--- config.mk ---
export PLATFORM = asap7
export DESIGN_NAME = rr_stream_mux
export DESIGN_NICKNAME = d
export VERILOG_FILES = /design/src/rtl/rr_stream_mux.sv
export SDC_FILE = /design/constraint.sdc
export NUM_CORES = 1
export LEC_CHECK = 0
export ABC_AREA = 1
export BUFFER_PORTS_ARGS = -buffer_cell BUFx2_ASAP7_75t_R
export CAP_MARGIN = 40
export CORE_MARGIN = 1
export CORE_UTILIZATION = 45
export CORNER = TC
export CTS_CLUSTER_SIZE = 10
export DETAILED_ROUTE_END_ITERATION = 6
export PLACE_DENSITY = 0.73
export SLEW_MARGIN = 20
export SYNTH_ARGS = -nofsm -noshare
export SYNTH_HDL_FRONTEND = slang
export SYNTH_SLANG_ARGS = --single-unit
--- constraint.sdc ---
# times in ps, capacitances in fF
create_clock -name clk -period 550 [get_ports clk]
set_input_delay 82.5 -clock clk [delete_from_list [all_inputs] [get_ports clk]]
set_output_delay 82.5 -clock clk [all_outputs]
set_load 1 [all_outputs]
--- src/rtl/rr_stream_mux.sv ---
// N:1 valid/ready stream multiplexer with fixed-select or round-robin arbitration
// and a single-entry registered output stage.
module rr_stream_mux #(
    parameter int NUM_CH = 8,
    parameter int DATA_W = 8,
    parameter int SEL_W  = $clog2(NUM_CH)
) (
    input  logic                     clk,
    input  logic                     rst,
    input  logic                     mode,
    input  logic [SEL_W-1:0]         sel,
    input  logic [NUM_CH*DATA_W-1:0] in_data,
    input  logic [NUM_CH-1:0]        in_valid,
    output logic [NUM_CH-1:0]        in_ready,
    output logic [DATA_W-1:0]        out_data,
    output logic [SEL_W-1:0]         out_ch,
    output logic                     out_valid,
    input  logic                     out_ready
);

    logic [DATA_W-1:0]   r_out_data;
    logic [SEL_W-1:0]    r_out_ch;
    logic                r_out_valid;
    logic [SEL_W-1:0]    r_rr_ptr;

    logic                w_load_en;
    logic                w_fix_vld;
    logic [NUM_CH-1:0]   w_rot;
    logic [2*NUM_CH-1:0] w_dbl;
    logic [SEL_W-1:0]    w_rr_grant;
    logic [SEL_W-1:0]    w_grant;
    logic                w_grant_vld;
    logic                w_xfer;
    logic [DATA_W-1:0]   w_data;
    logic [SEL_W-1:0]    w_ptr_nxt;

    assign w_load_en = !r_out_valid || out_ready;

    // Fixed-mode validity; an out-of-range select matches no channel and never grants
    always_comb begin
        w_fix_vld = 1'b0;
        for (int i = 0; i < NUM_CH; i++) begin
            w_fix_vld = w_fix_vld | ((sel == SEL_W'(i)) & in_valid[i]);
        end
    end

    // Round-robin scan: rotate valids so bit 0 is rr_ptr, take the lowest set offset
    always_comb begin
        int off;
        int g;
        w_dbl = {in_valid, in_valid} >> r_rr_ptr;
        w_rot = w_dbl[NUM_CH-1:0];
        off   = 0;
        for (int j = NUM_CH - 1; j >= 0; j--) begin
            if (w_rot[j]) begin
                off = j;
            end else begin
                off = off;
            end
        end
        g = int'(r_rr_ptr) + off;
        if (g >= NUM_CH) begin
            g = g - NUM_CH;
        end else begin
            g = g;
        end
        w_rr_grant = SEL_W'(g);
    end

    // Grant selection by mode; in_ready is forced low while reset is held
    always_comb begin
        if (mode) begin
            w_grant     = w_rr_grant;
            w_grant_vld = |in_valid;
        end else begin
            w_grant     = sel;
            w_grant_vld = w_fix_vld;
        end
        w_xfer = w_load_en && w_grant_vld && !rst;
        for (int i = 0; i < NUM_CH; i++) begin
            in_ready[i] = w_xfer && (w_grant == SEL_W'(i));
        end
    end

    // Data mux driven only by the grant index, not by other channels' valids
    always_comb begin
        w_data = '0;
        for (int i = 0; i < NUM_CH; i++) begin
            w_data = w_data | ({DATA_W{w_grant == SEL_W'(i)}} & in_data[i*DATA_W +: DATA_W]);
        end
        w_ptr_nxt = (w_grant == SEL_W'(NUM_CH - 1)) ? '0 : w_grant + SEL_W'(1);
    end

    // Output register and round-robin pointer
    always_ff @(posedge clk) begin
        if (rst) begin
            r_out_data  <= '0;
            r_out_ch    <= '0;
            r_out_valid <= 1'b0;
            r_rr_ptr    <= '0;
        end else begin
            if (w_xfer) begin
                r_out_data  <= w_data;
                r_out_ch    <= w_grant;
                r_out_valid <= 1'b1;
            end else if (out_ready) begin
                r_out_valid <= 1'b0;
            end else begin
                r_out_valid <= r_out_valid;
            end
            if (w_xfer && mode) begin
                r_rr_ptr <= w_ptr_nxt;
            end else begin
                r_rr_ptr <= r_rr_ptr;
            end
        end
    end

    assign out_data  = r_out_data;
    assign out_ch    = r_out_ch;
    assign out_valid = r_out_valid;

endmodule
# After elaboration in Yosys (flattened, before gate mapping)
# Index checks and enable logic that the tools add are counted.
# op_classes
shift	1
bitwise	30
eq_ne	14
n_mux	14
reduce_logical	18
n_addsub	3
order_cmp	1
# ops
op	count
32-bit 2-to-1 mux	7
8-bit bitwise AND	8
8-bit bitwise OR	7
4-bit by 32-bit adder with 32-bit output	1
32-bit by 5-bit >= comparator with 1-bit output (second input constant)	1
3-bit equality test (second input constant)	8
16-bit by 3-bit >> shifter with 8-bit output	1
3-bit by 2-bit equality test with 1-bit output (second input constant)	4
3-bit 2-to-1 mux	4
1-bit logical AND	11
1-bit bitwise AND	8
8-bit OR reduction	1
1-bit bitwise OR	7
3-bit by 1-bit equality test with 1-bit output (second input constant)	2
3-bit zero test	2
3-bit by 1-bit adder with 3-bit output (second input constant)	1
1-bit 2-to-1 mux	3
3-bit by 1-bit subtractor with 3-bit output (second input constant)	1
1-bit zero test	2
2-bit nonzero test	1
1-bit logical OR	1
# totals
out_inout_bits	20
register_bits	15
wordCells	85
in_bits	79

# Depth between registers and ports, before layout
# Gate-level depths: netlist (run 1).
# logic_depth
depth_word	22
depth_mapped	23
ltp_nobuf	20

# Least setup slack after synthesis (run 1)
# OpenSTA, ideal clock, no wires.
# synth_timing
kind	register -> output
start	register r_rr_ptr[0]
end	output port in_ready[3]
required_ps	467.5
arrival_time_ps	497.3
path_slack_ps	-29.8
stages_incl_launch_ff	21
n_path_buf	4
path_cell_list	DFFHQNx1 > BUFx12f > INVx5 > BUFx12f > NAND2x1 > AOI21x1 > OR3x1 > NAND2x2 > INVx1 > AOI21x1 > OAI21x1 > NAND3x1 > INVx1 > FAx1 > AO21x1 > INVx1 > OAI21x1 > BUFx6f > BUFx4f > INVx1 > AND3x1
# synth_between
elab_chain_cells	15
elab_cells_between_ends	16
classes_between	2 x add/sub; 1 x order compare; 1 x eq/ne; 1 x shift; 10 x mux; 1 x reduce/logical
# synth_rtl
item	line_no	rtl
start: declaration	24	logic [SEL_W-1:0] r_rr_ptr;
start signal: assignment	112	r_rr_ptr <= w_ptr_nxt;
start signal: assignment	114	r_rr_ptr <= r_rr_ptr;
16-bit by 3-bit >> shifter with 8-bit output	51	w_dbl = {in_valid, in_valid} >> r_rr_ptr;
3-bit 2-to-1 mux	55	if (w_rot[j]) begin
32-bit 2-to-1 mux (7 in series)	55	
4-bit by 32-bit adder with 32-bit output (*)	61	g = int'(r_rr_ptr) + off;
32-bit by 5-bit >= comparator with 1-bit output / 3-bit by 1-bit subtractor with 3-bit output (equally long branches)	62, 63	
3-bit 2-to-1 mux (*)	62	if (g >= NUM_CH) begin
3-bit 2-to-1 mux (*)	72	if (mode) begin
3-bit by 2-bit equality test with 1-bit output (*)	81	in_ready[i] = w_xfer && (w_grant == SEL_W'(i));
1-bit logical AND (*)	81	
end: declaration	14	output logic [NUM_CH-1:0] in_ready,
# Every way passes the cells marked *; elsewhere a longest branch is shown, timed or not.

# Worst setup path after layout (run 1)
# Ends and elaborated chain as after synthesis.

==> results of run 1 <==
==> critical path, cell delays in order, from the launching register on <==
cell and delay (ps):
DFFHQNx1 63, BUFx6f 30, INVx11 16, NAND2x2 20, AND3x4 30, OAI21x1 11, NAND2x1 19, BUFx3 21
NOR2x1 11, OA21x2 20, OA21x2 26, FAx1 25, XOR2x2 34, XOR2x1 25, AO21x2 33, BUFx6f 23
AND3x1 17, BUFx3 18
==> through the flow <==
stage / power (uW) / area (um^2) / cells / setup WS, ps
after floorplan: 163 / 47.7 / 454 / 0.546
after global placement: 189 / 58.0 / 647 / -4.88
after detailed placement: 191 / 58.0 / 647 / -12.0
after CTS: 214 / 60.1 / 656 / -23.0
after global routing: 235 / 63.2 / 658 / -37.8
final: 226 / 63.2 / 658 / -23.6
==> registers in the layout, summed over array words and instances (netlist names) <==
signal	flops
out_ch	3
out_data	8
out_valid	1
r_rr_ptr	3
==> what timing repair did <==
item,CTS,global route
gates resized for setup,32,25
setup buffers,5,1
pin swaps,15,12
cloned,0,1
setup endpoints to repair,8,16
==> final cells by class <==
cell class	instances	area share, %
Clock buffer	4	0.461
Multi-Input combinational cell	304	59.9
Tap cell	74	3.41
Timing Repair Buffer	152	21.4
Sequential cell	15	6.92
Inverter	109	7.91
==> where the power goes <==
part | total [uW] | switching [uW] | internal, uW
clock network | 17.8 | 10.4 | 7.41
registers | 38.6 | 1.83 | 36.8
logic | 169 | 100 | 69.0
total | 226 | 112 | 113
==> final timing paths <==
| path | to | slack [ps] |
|---|---|---|
| worst max-delay path | in_ready[3] | -24 |
| worst min-delay path | out_ch[2] | 65 |
| worst max register to register | out_data[0] | -19 |
| worst min register to register | out_ch[2] | 65 |
==> routing by layer <==
metal  vias to the layer above  GRT usage, %  part of all wire (%)
M1                        1656             -                     -
M6                           0             0                     0
M5                           0          2.79                   6.2
M4                          65          1.92                   9.7
M3                         237          17.9                    47
M2                        2053          19.7                    36
M7                           -             0                     0
==> cells by family after synthesis <==
family / Yosys count / share of synthesized area, %
AND/OR/NAND/NOR: 209 / 49.6
buffers and inverters: 135 / 18.2
AO/OA/AOI/OAI: 91 / 21.5
flip-flops: 15 / 9.30
XOR/XNOR: 3 / 1.05
adder cells (fa/ha/maj): 1 / 0.434
==> cells in the mapped netlist, drive strengths merged (6+ instances only) <==
library cell and count:
AOI21 37, AND3 9, NAND2 65, AND2 6, NOR3 64, OR3 8
OA21 10, AO21 14, NOR2 52, OAI21 25, BUF 26, DFFHQN 15
INV 109
==> flow_summary.yaml, run 1 <==
timing:
  skew_ps: 2.76
  worst_slack_ps: -23.6
  min_period_ps: 574
  fin_setup_tns_ps: -293
  hold_viol_final: 0
  tightest_slew_ps: 91.6
  relSlewSlack_pct: 71.4
  finalCritPeriodShare_pct: 104
  rsz0062_at_grt: "yes"
  fmax_mhz: 1740
  hold_ws_ps: 65.0
  setup-violations-final: 16
  report.final.slew_viol_count: 0
synth:
  synth_top_area_share_pct: 21.8
  syn_area_um2: 47.0
  yosysTopAreaCell: "NOR3x1"
  synth_cell_types: 31
  synth_ff_type: "DFFHQNx1"
  postSynthAreaPerCell_um2: 0.104
  ys_ff_latch: 15
  netlist_instances: 454
  synth_warnings: 1
  synth_area_leaders: "NOR3x1 22%, NAND2x1 12%, INVx1 9.9%"
  mappedNetlistNets: 534
  seq_area_frac_synth_pct: 9.30
  asyncSetResetFlopFracSynth_pct: 0
cts:
  h-tree-depth: 1
  clock_sinks: 15
  clockBufferDepth: 2
  hold_buffers: 0
  clock_tree.root_cell: "BUFx2"
  clkTransAtPathRegs_ps: 27
  cts_tree: "done"
  cts_made_buffers: 3
  clock_latency_ps: 43
layout:
  drive_gt1_share_pct: 38.9
  fin_nets: 665
  final_cell_mix: "104 x INVx1, 94 x BUFx2, 51 x NOR2x1, 48 x NOR3x1, 45 x BUFx3"
  multi_input_area_um2: 37.8
  area_growth_pct: 34.5
  antennaDiodeCount: 0
  final_common_cell: "INVx1"
  fin_util_pct: 62.3
  nFillCells: 514
  seq_area_um2: 4.37
setup_path:
  critPathArrivalTime_ps: 491
  r2r_cells: 22
  start_kind: "register"
  critPathCaptureType: "primary output"
  critPathMaxFanout: 17
  critPathRequiredTime_ps: 468
  cp-startpoint: "r_rr_ptr[0]"
  setup.worst_path.class: "reg -> out"
  timing.rr.start: "r_rr_ptr[0]"
floorplan:
  pin_count: 99
  core_um2: 101
  die_h_um: 12.2
  die_x_um: 12.2
  dieArea_um2: 149
  rows: 37
  initial_utilization_pct: 46.4
detailed_routing:
  dr.pass1.iters: 4
  routed-wl-m4_um: 109
  dr_wl_m3_um: 533
  viasPerCell: 6.10
  wl_m2_um: 410
  ant_nets: 0
  vias: 4011
  drt_iter0_drc: 62
  wire_per_inst_um: 1.71
  drcViolationCount: 0
  totalWireLength_um: 1120
run_status:
  status: "finished, violations left"
  violations: "setup timing"
grt:
  grt_max_degree: 26
  grtUsageTotal_pct: 8.75
  gr-total-overflow: 0
  grt_pass1_vias: 4050
  grt_pass1_wl_um: 1760
hold_path:
  hp-class: "reg -> reg"
  min-delay-start: "out_ch[2]"
  min_path_cells: 2
power_and_ir_drop:
  power.density_nw_per_um2: 3570
  power_leakage_uw: 0.0512
  ir_drop_v: 0.00208
placement:
  post-dp-hpwl_um: 895
  portBuffers: 98
  gp_congestion: 0.573
job:
  cap_violations: 0
Note: power is estimated with default switching activity, not from simulation.
==> run 2: changes to the inputs <==
--- a/config.mk
+++ b/config.mk
@@ -13,7 +13,7 @@
 export CORNER = TC
 export CTS_CLUSTER_SIZE = 10
 export DETAILED_ROUTE_END_ITERATION = 6
-export PLACE_DENSITY = 0.73
+export PLACE_DENSITY = 0.71
 export SLEW_MARGIN = 20
 export SYNTH_ARGS = -nofsm -noshare
 export SYNTH_HDL_FRONTEND = slang
==> constraint.sdc (replaced) <==
# times in ps, capacitances in fF
create_clock -name clk -period 660 [get_ports clk]
set_input_delay 99 -clock clk [delete_from_list [all_inputs] [get_ports clk]]
set_output_delay 99 -clock clk [all_outputs]
set_load 1 [all_outputs]
==> run 2 against run 1 <==
The flow now finishes without violations. Wire length decreased by 11%. Combinational power decreased by 35%. Sequential cell count unchanged. Largest power group unchanged.
==> flow_summary.yaml, run 2 (synthesis results as in run 1) <==
detailed_routing:
  totalWireLength_um: 1010
  ant_nets: 0
  drcViolationCount: 0
  vias: 3713
  viasPerCell: 6.06
  dr.pass1.iters: 2
  drt_iter0_drc: 21
  wire_per_inst_um: 1.64
setup_path:
  setup.worst_path.class: "reg -> out"
  start_kind: "register"
  critPathMaxFanout: 16
  critPathCaptureType: "primary output"
  critPathRequiredTime_ps: 561
  r2r_cells: 20
  critPathArrivalTime_ps: 536
timing:
  setup-violations-final: 0
  relSlewSlack_pct: 56.0
  skew_ps: 3.01
  report.final.slew_viol_count: 0
  hold_viol_final: 0
  rsz0062_at_grt: "no"
  min_period_ps: 635
  tightest_slew_ps: 141
  fin_setup_tns_ps: 0
  fmax_mhz: 1580
  finalCritPeriodShare_pct: 96.2
hold_path:
  min_path_cells: 2
  hp-class: "reg -> reg"
cts:
  clockBufferDepth: 2
  clock_latency_ps: 44
  h-tree-depth: 1
  clock_tree.root_cell: "BUFx2"
  clkTransAtPathRegs_ps: 27
  cts_tree: "done"
  clock_sinks: 15
  cts_made_buffers: 3
power_and_ir_drop:
  pwr-share-seq_pct: 20.6
  ir_drop_v: 0.00134
  p_total_uw: 158
  pwr-share-clk_pct: 9.5
  share_comb_of_total_power_pct: 70.0
  switchingPower_uw: 81.5
  p_int_uw: 76.1
  switching_share_pct: 51.7
  power_leakage_uw: 0.0395
  power.density_nw_per_um2: 2920
floorplan:
  core_um2: 101
  die_h_um: 12.2
  rows: 37
  dieArea_um2: 149
  initial_utilization_pct: 46.4
  die_x_um: 12.2
  pin_count: 99
layout:
  largest_register_ff_count: 8
  fin_cells: 613
  final_common_cell: "INVx1"
  antennaDiodeCount: 0
  area_growth_pct: 14.9
  drive_gt1_share_pct: 26.2
  fin_util_pct: 53.3
  nFillCells: 593
  final_cell_mix: "106 x INVx1, 102 x BUFx2, 64 x NOR3x1, 62 x NAND2x1, 51 x NOR2x1"
  fin_nets: 620
placement:
  portBuffers: 98
  dp.cells: 608
  gp_congestion: 0.546
  post-dp-hpwl_um: 851
grt:
  gr-total-overflow: 0
  grt_max_degree: 33
  grtUsageTotal_pct: 8.45
  grt_pass1_wl_um: 1690
  grt_pass1_vias: 3879
job:
  cap_violations: 0
run_status:
  status: "finished clean"
==> run 2: cell types whose count changed in the layout (fill, tap and decap cells not counted), sizes merged <==
cell / before / now
BUF: 156 / 111
==> run 2: what timing repair did <==
item	CTS	global route
setup buffers	0	1
endpoints found under the hold margin	0	0
resized for setup	2	3
endpoints found under the setup margin	6	6
hold buffers	0	0
==> run 2: layout make-up <==
cell class / count / area [um^2] / area share (%)
Clock buffer: 4 / 0.292 / 0.540
Inverter: 109 / 4.87 / 9.01
Sequential cell: 15 / 4.39 / 8.12
Timing Repair Buffer: 107 / 8.16 / 15.1
Tap cell: 74 / 2.16 / 3.99
Multi-Input combinational cell: 304 / 34.2 / 63.2
==> run 2: worst max-delay path: stages (launching register included) <==
cell and delay (ps):
DFFHQNx2 80, BUFx12f 31, NAND2x1 24, AOI21x1 19, OR3x1 39, NAND2x2 20
INVx1 13, AOI21x1 14, OAI21x1 17, NAND3x1 21, INVx1 19, FAx1 29
XOR2x2 34, XOR2x1 24, AO21x2 40, NOR2x2 20, AND2x2 23, BUFx2 18
==> run 2: per-layer routing <==
layer,wire length [um],global-route usage [%]
M3,464,17.2
M5,67,2.87
M2,379,18.2
M7,0,0
M6,0,0
M4,93,2.73
==> run 2: path summary, 6_finish.rpt <==
check / end / slack [ps] / start
max: in_ready[5] / 25 / r_rr_ptr[0]
min: out_ch[2] / 65 / out_ch[2]
max reg2reg: out_data[6] / 46 / r_rr_ptr[0]
min reg2reg: out_ch[2] / 65 / out_ch[2]
==> run 2: stage by stage <==
step           setup WS, ps  hold WS [ps]  area, um^2
4_1_cts                1.11          65.2        53.7
2_1_floorplan          63.7          63.4        47.0
6_report               25.2          65.0        54.0
3_5_place_dp           28.2          65.4        53.4
5_1_grt                1.85          67.7        54.0
3_3_place_gp           35.4          65.6        53.4
==> run 2: power by group through the flow <==
stage	Clock, uW	Combinational [uW]	Sequential, uW
2_1_floorplan	0	100	33.1
6_report	14.9	110	32.4
3_3_place_gp	0	109	33.6
3_5_place_dp	0	110	33.5
5_1_grt	15.9	117	32.6
4_1_cts	15.0	110	32.5
==> run 3: changes to the inputs <==
--- a/config.mk
+++ b/config.mk
@@ -5,7 +5,6 @@
 export SDC_FILE = /design/constraint.sdc
 export NUM_CORES = 1
 export LEC_CHECK = 0
-export ABC_AREA = 1
 export BUFFER_PORTS_ARGS = -buffer_cell BUFx2_ASAP7_75t_R
 export CAP_MARGIN = 40
 export CORE_MARGIN = 1
@@ -13,7 +12,7 @@
 export CORNER = TC
 export CTS_CLUSTER_SIZE = 10
 export DETAILED_ROUTE_END_ITERATION = 6
-export PLACE_DENSITY = 0.71
+export PLACE_DENSITY = 0.74
 export SLEW_MARGIN = 20
 export SYNTH_ARGS = -nofsm -noshare
 export SYNTH_HDL_FRONTEND = slang
==> constraint.sdc (replaced) <==
# times in ps, capacitances in fF
create_clock -name clk -period 730 [get_ports clk]
set_input_delay 109.5 -clock clk [delete_from_list [all_inputs] [get_ports clk]]
set_output_delay 109.5 -clock clk [all_outputs]
set_load 1 [all_outputs]
==> run 3 against run 2 <==
Clock power up 81%. Global-route usage up 0.96 points. Non-clock buffer count down 3. Combinational power down 9%. Cell count down 24%. Core utilization up 4.1 points. Wire length down 7.2%.
==> flow_summary.yaml, run 3 <==
setup_path:
  r2r-end: "out_data[4]"
  start_kind: "register"
  r2r_cells: 18
  timing.rr.start: "r_rr_ptr[1]"
  cp_top_family: "simple AND/OR/NAND/NOR gates"
  crit_chain: "BUFx4f > INVx4 > AO21x1 > AO33x2 > NOR2x1 > NAND3x1 > AO21x1 > AND3x1 > FAx1 > XNOR2x2 > AND2x2 > NAND3x1 > AND3x4 > AND4x2 > AND3x1 > BUFx2"
  critPathArrivalTime_ps: 593
  slowest_delay_ps: 60
  critPathMaxFanout: 23
  crit_path_top_delay_cell: "DFFHQNx1"
  critPathBufInv: 3
  critPathRequiredTime_ps: 621
  rrSetupSlack_ps: 119
  critPathCaptureType: "primary output"
  setup.worst_path.class: "reg -> out"
placement:
  placed_area_um2: 42.9
  gp_congestion: 0.569
  dp.cells: 461
  post-dp-hpwl_um: 757
  portBuffers: 98
layout:
  final_cell_mix: "101 x BUFx2, 35 x AND2x2, 24 x AO21x1, 23 x INVx1, 17 x AND3x1"
  seq_area_um2: 4.39
  finalInstanceArea_um2: 43.6
  antennaDiodeCount: 0
  final_common_cell: "BUFx2"
  drive_gt1_share_pct: 51.4
  nFillCells: 466
  largest_register_ff_count: 8
  fin_nets: 482
  fin_util_pct: 57.3
  area_growth_pct: 24.2
  multi_input_area_um2: 27.8
  fin_cells: 465
synth:
  yosys-top-cells-count: "35 x AND2x2, 24 x AO21x1, 23 x INVx1"
  asyncSetResetFlopFracSynth_pct: 0
  synth_top_area_share_pct: 12.5
  synth_cell_types: 42
  synth_ff_type: "DFFHQNx1"
  synth_warnings: 1
  netlist_instances: 311
  synth_area_leaders: "DFFHQNx1 12%, AND2x2 8.7%, AO21x1 6.0%"
  mappedNetlistNets: 391
  postSynthAreaPerCell_um2: 0.113
  syn_area_um2: 35.1
  seq_area_frac_synth_pct: 12.5
  ys_ff_latch: 15
  synth_most_common_cell: "AND2x2"
  yosysTopAreaCell: "DFFHQNx1"
cts:
  hold_buffers: 0
  clock_latency_ps: 46
  cts_tree: "done"
  cts_made_buffers: 3
  clock_tree.root_cell: "BUFx2"
  post_cts_resized: 0
  clockBufferDepth: 2
  clkTransAtPathRegs_ps: 34
  h-tree-depth: 1
  postCtsSetupRepairBufs: 0
  clock_sinks: 15
floorplan:
  rows: 32
  pin_count: 99
  initial_utilization_pct: 46.2
  die_h_um: 10.8
  die_x_um: 10.8
  core_um2: 76.0
  dieArea_um2: 117
timing:
  skew_ps: 4.47
  report.final.slew_viol_count: 0
  min_period_ps: 702
  fmax_mhz: 1420
  tightest_slew_ps: 108
  rsz0062_at_grt: "no"
  setup-violations-final: 0
  fin_setup_tns_ps: 0
  hold_viol_final: 0
  relSlewSlack_pct: 66.2
  finalCritPeriodShare_pct: 96.2
detailed_routing:
  dr_wl_m3_um: 434
  ant_nets: 0
  dr.pass1.iters: 4
  drt_iter0_drc: 67
  drcViolationCount: 0
  wl_m2_um: 351
  routed-wl-m4_um: 108
  totalWireLength_um: 933
  wire_per_inst_um: 2.01
  viasPerCell: 7.51
  vias: 3493
power_and_ir_drop:
  power_leakage_uw: 0.0359
  ir_drop_v: 0.00108
  power.density_nw_per_um2: 3670
  p_total_uw: 160
job:
  cap_violations: 0
hold_path:
  hp-class: "reg -> reg"
  min_to: "out_ch[1]"
  min-delay-start: "out_ch[1]"
  min_path_cells: 1
grt:
  gr-total-overflow: 0
  grt_pass1_vias: 3238
  grt_pass1_wl_um: 1500
  grtUsageTotal_pct: 9.40
  grt_max_degree: 24
run_status:
  status: "finished clean"
[run 3: changes by cell type after synthesis, moves of 7 or more]
cell,delta
BUFx2,+7
INVx1,-83
AO22x1,+13
NAND2x1,-46
OAI21x1,-14
NOR3x1,-63
NOR2x1,-46
OR2x2,+8
AND2x2,+29
AO221x1,+7
AO21x1,+11
AND3x1,+8
AO32x1,+13
AOI21x1,-27
[run 3: through the flow]
step / setup slack, ps / hold slack, ps
after floorplan: 96.4 / 51.1
after global placement: 53.1 / 53.6
after detailed placement: 48.5 / 53.0
after CTS: 3.53 / 52.7
after global routing: 6.86 / 54.8
final: 27.7 / 53.2
[run 3: layout make-up]
class,instances,area share (%)
clock buffers,4,1.50
flip-flops and latches,15,10.1
inverters,25,2.64
repair buffers,104,17.7
multi-input cells,253,63.9
well taps,64,4.28
[run 3: report_power, final]
| group | internal [uW] | switching (uW) | total (uW) |
|---|---|---|---|
| combinational | 49.7 | 49.8 | 99.6 |
| clock | 17.8 | 9.23 | 27.0 |
| sequential | 31.2 | 2.43 | 33.6 |
| total | 98.7 | 61.5 | 160 |
[run 3: routing by layer]
layer  vias up  part of all wire, %  track usage [%]
M1        1357                    -                -
M2        1851                   38             22.1
M3         239                   47             18.7
M4          44                   12             1.91
M5           2                  4.2             2.92
M6           0                    0                0
M7           -                    0                0
[run 3: cells by family (layout without fill, tap and decap cells)]
kind of cell | after synthesis | in the layout | synth area share [%]
AOI/OAI and AO/OA | 131 | 131 | 45.3
xor gates and xnor gates | 3 | 3 | 1.37
adders and majority gates | 1 | 1 | 0.581
buffers and inverters | 43 | 133 | 8.22
DFF | 15 | 15 | 12.5
and+or+nand+nor | 118 | 118 | 32.0
[run 3: how the worst max path moves through the flow]
| stage | from | cells after the start | to | slack (ps) |
|---|---|---|---|---|
| detailed placement | in_valid[1] | 16 | in_ready[2] | 48 |
| global placement | in_valid[1] | 16 | in_ready[2] | 53 |
| finish | r_rr_ptr[1] | 16 | in_ready[2] | 28 |
| floorplan | in_valid[6] | 15 | in_ready[2] | 96 |
| CTS | r_rr_ptr[1] | 16 | in_ready[2] | 4 |
| global route | r_rr_ptr[1] | 16 | in_ready[2] | 7 |
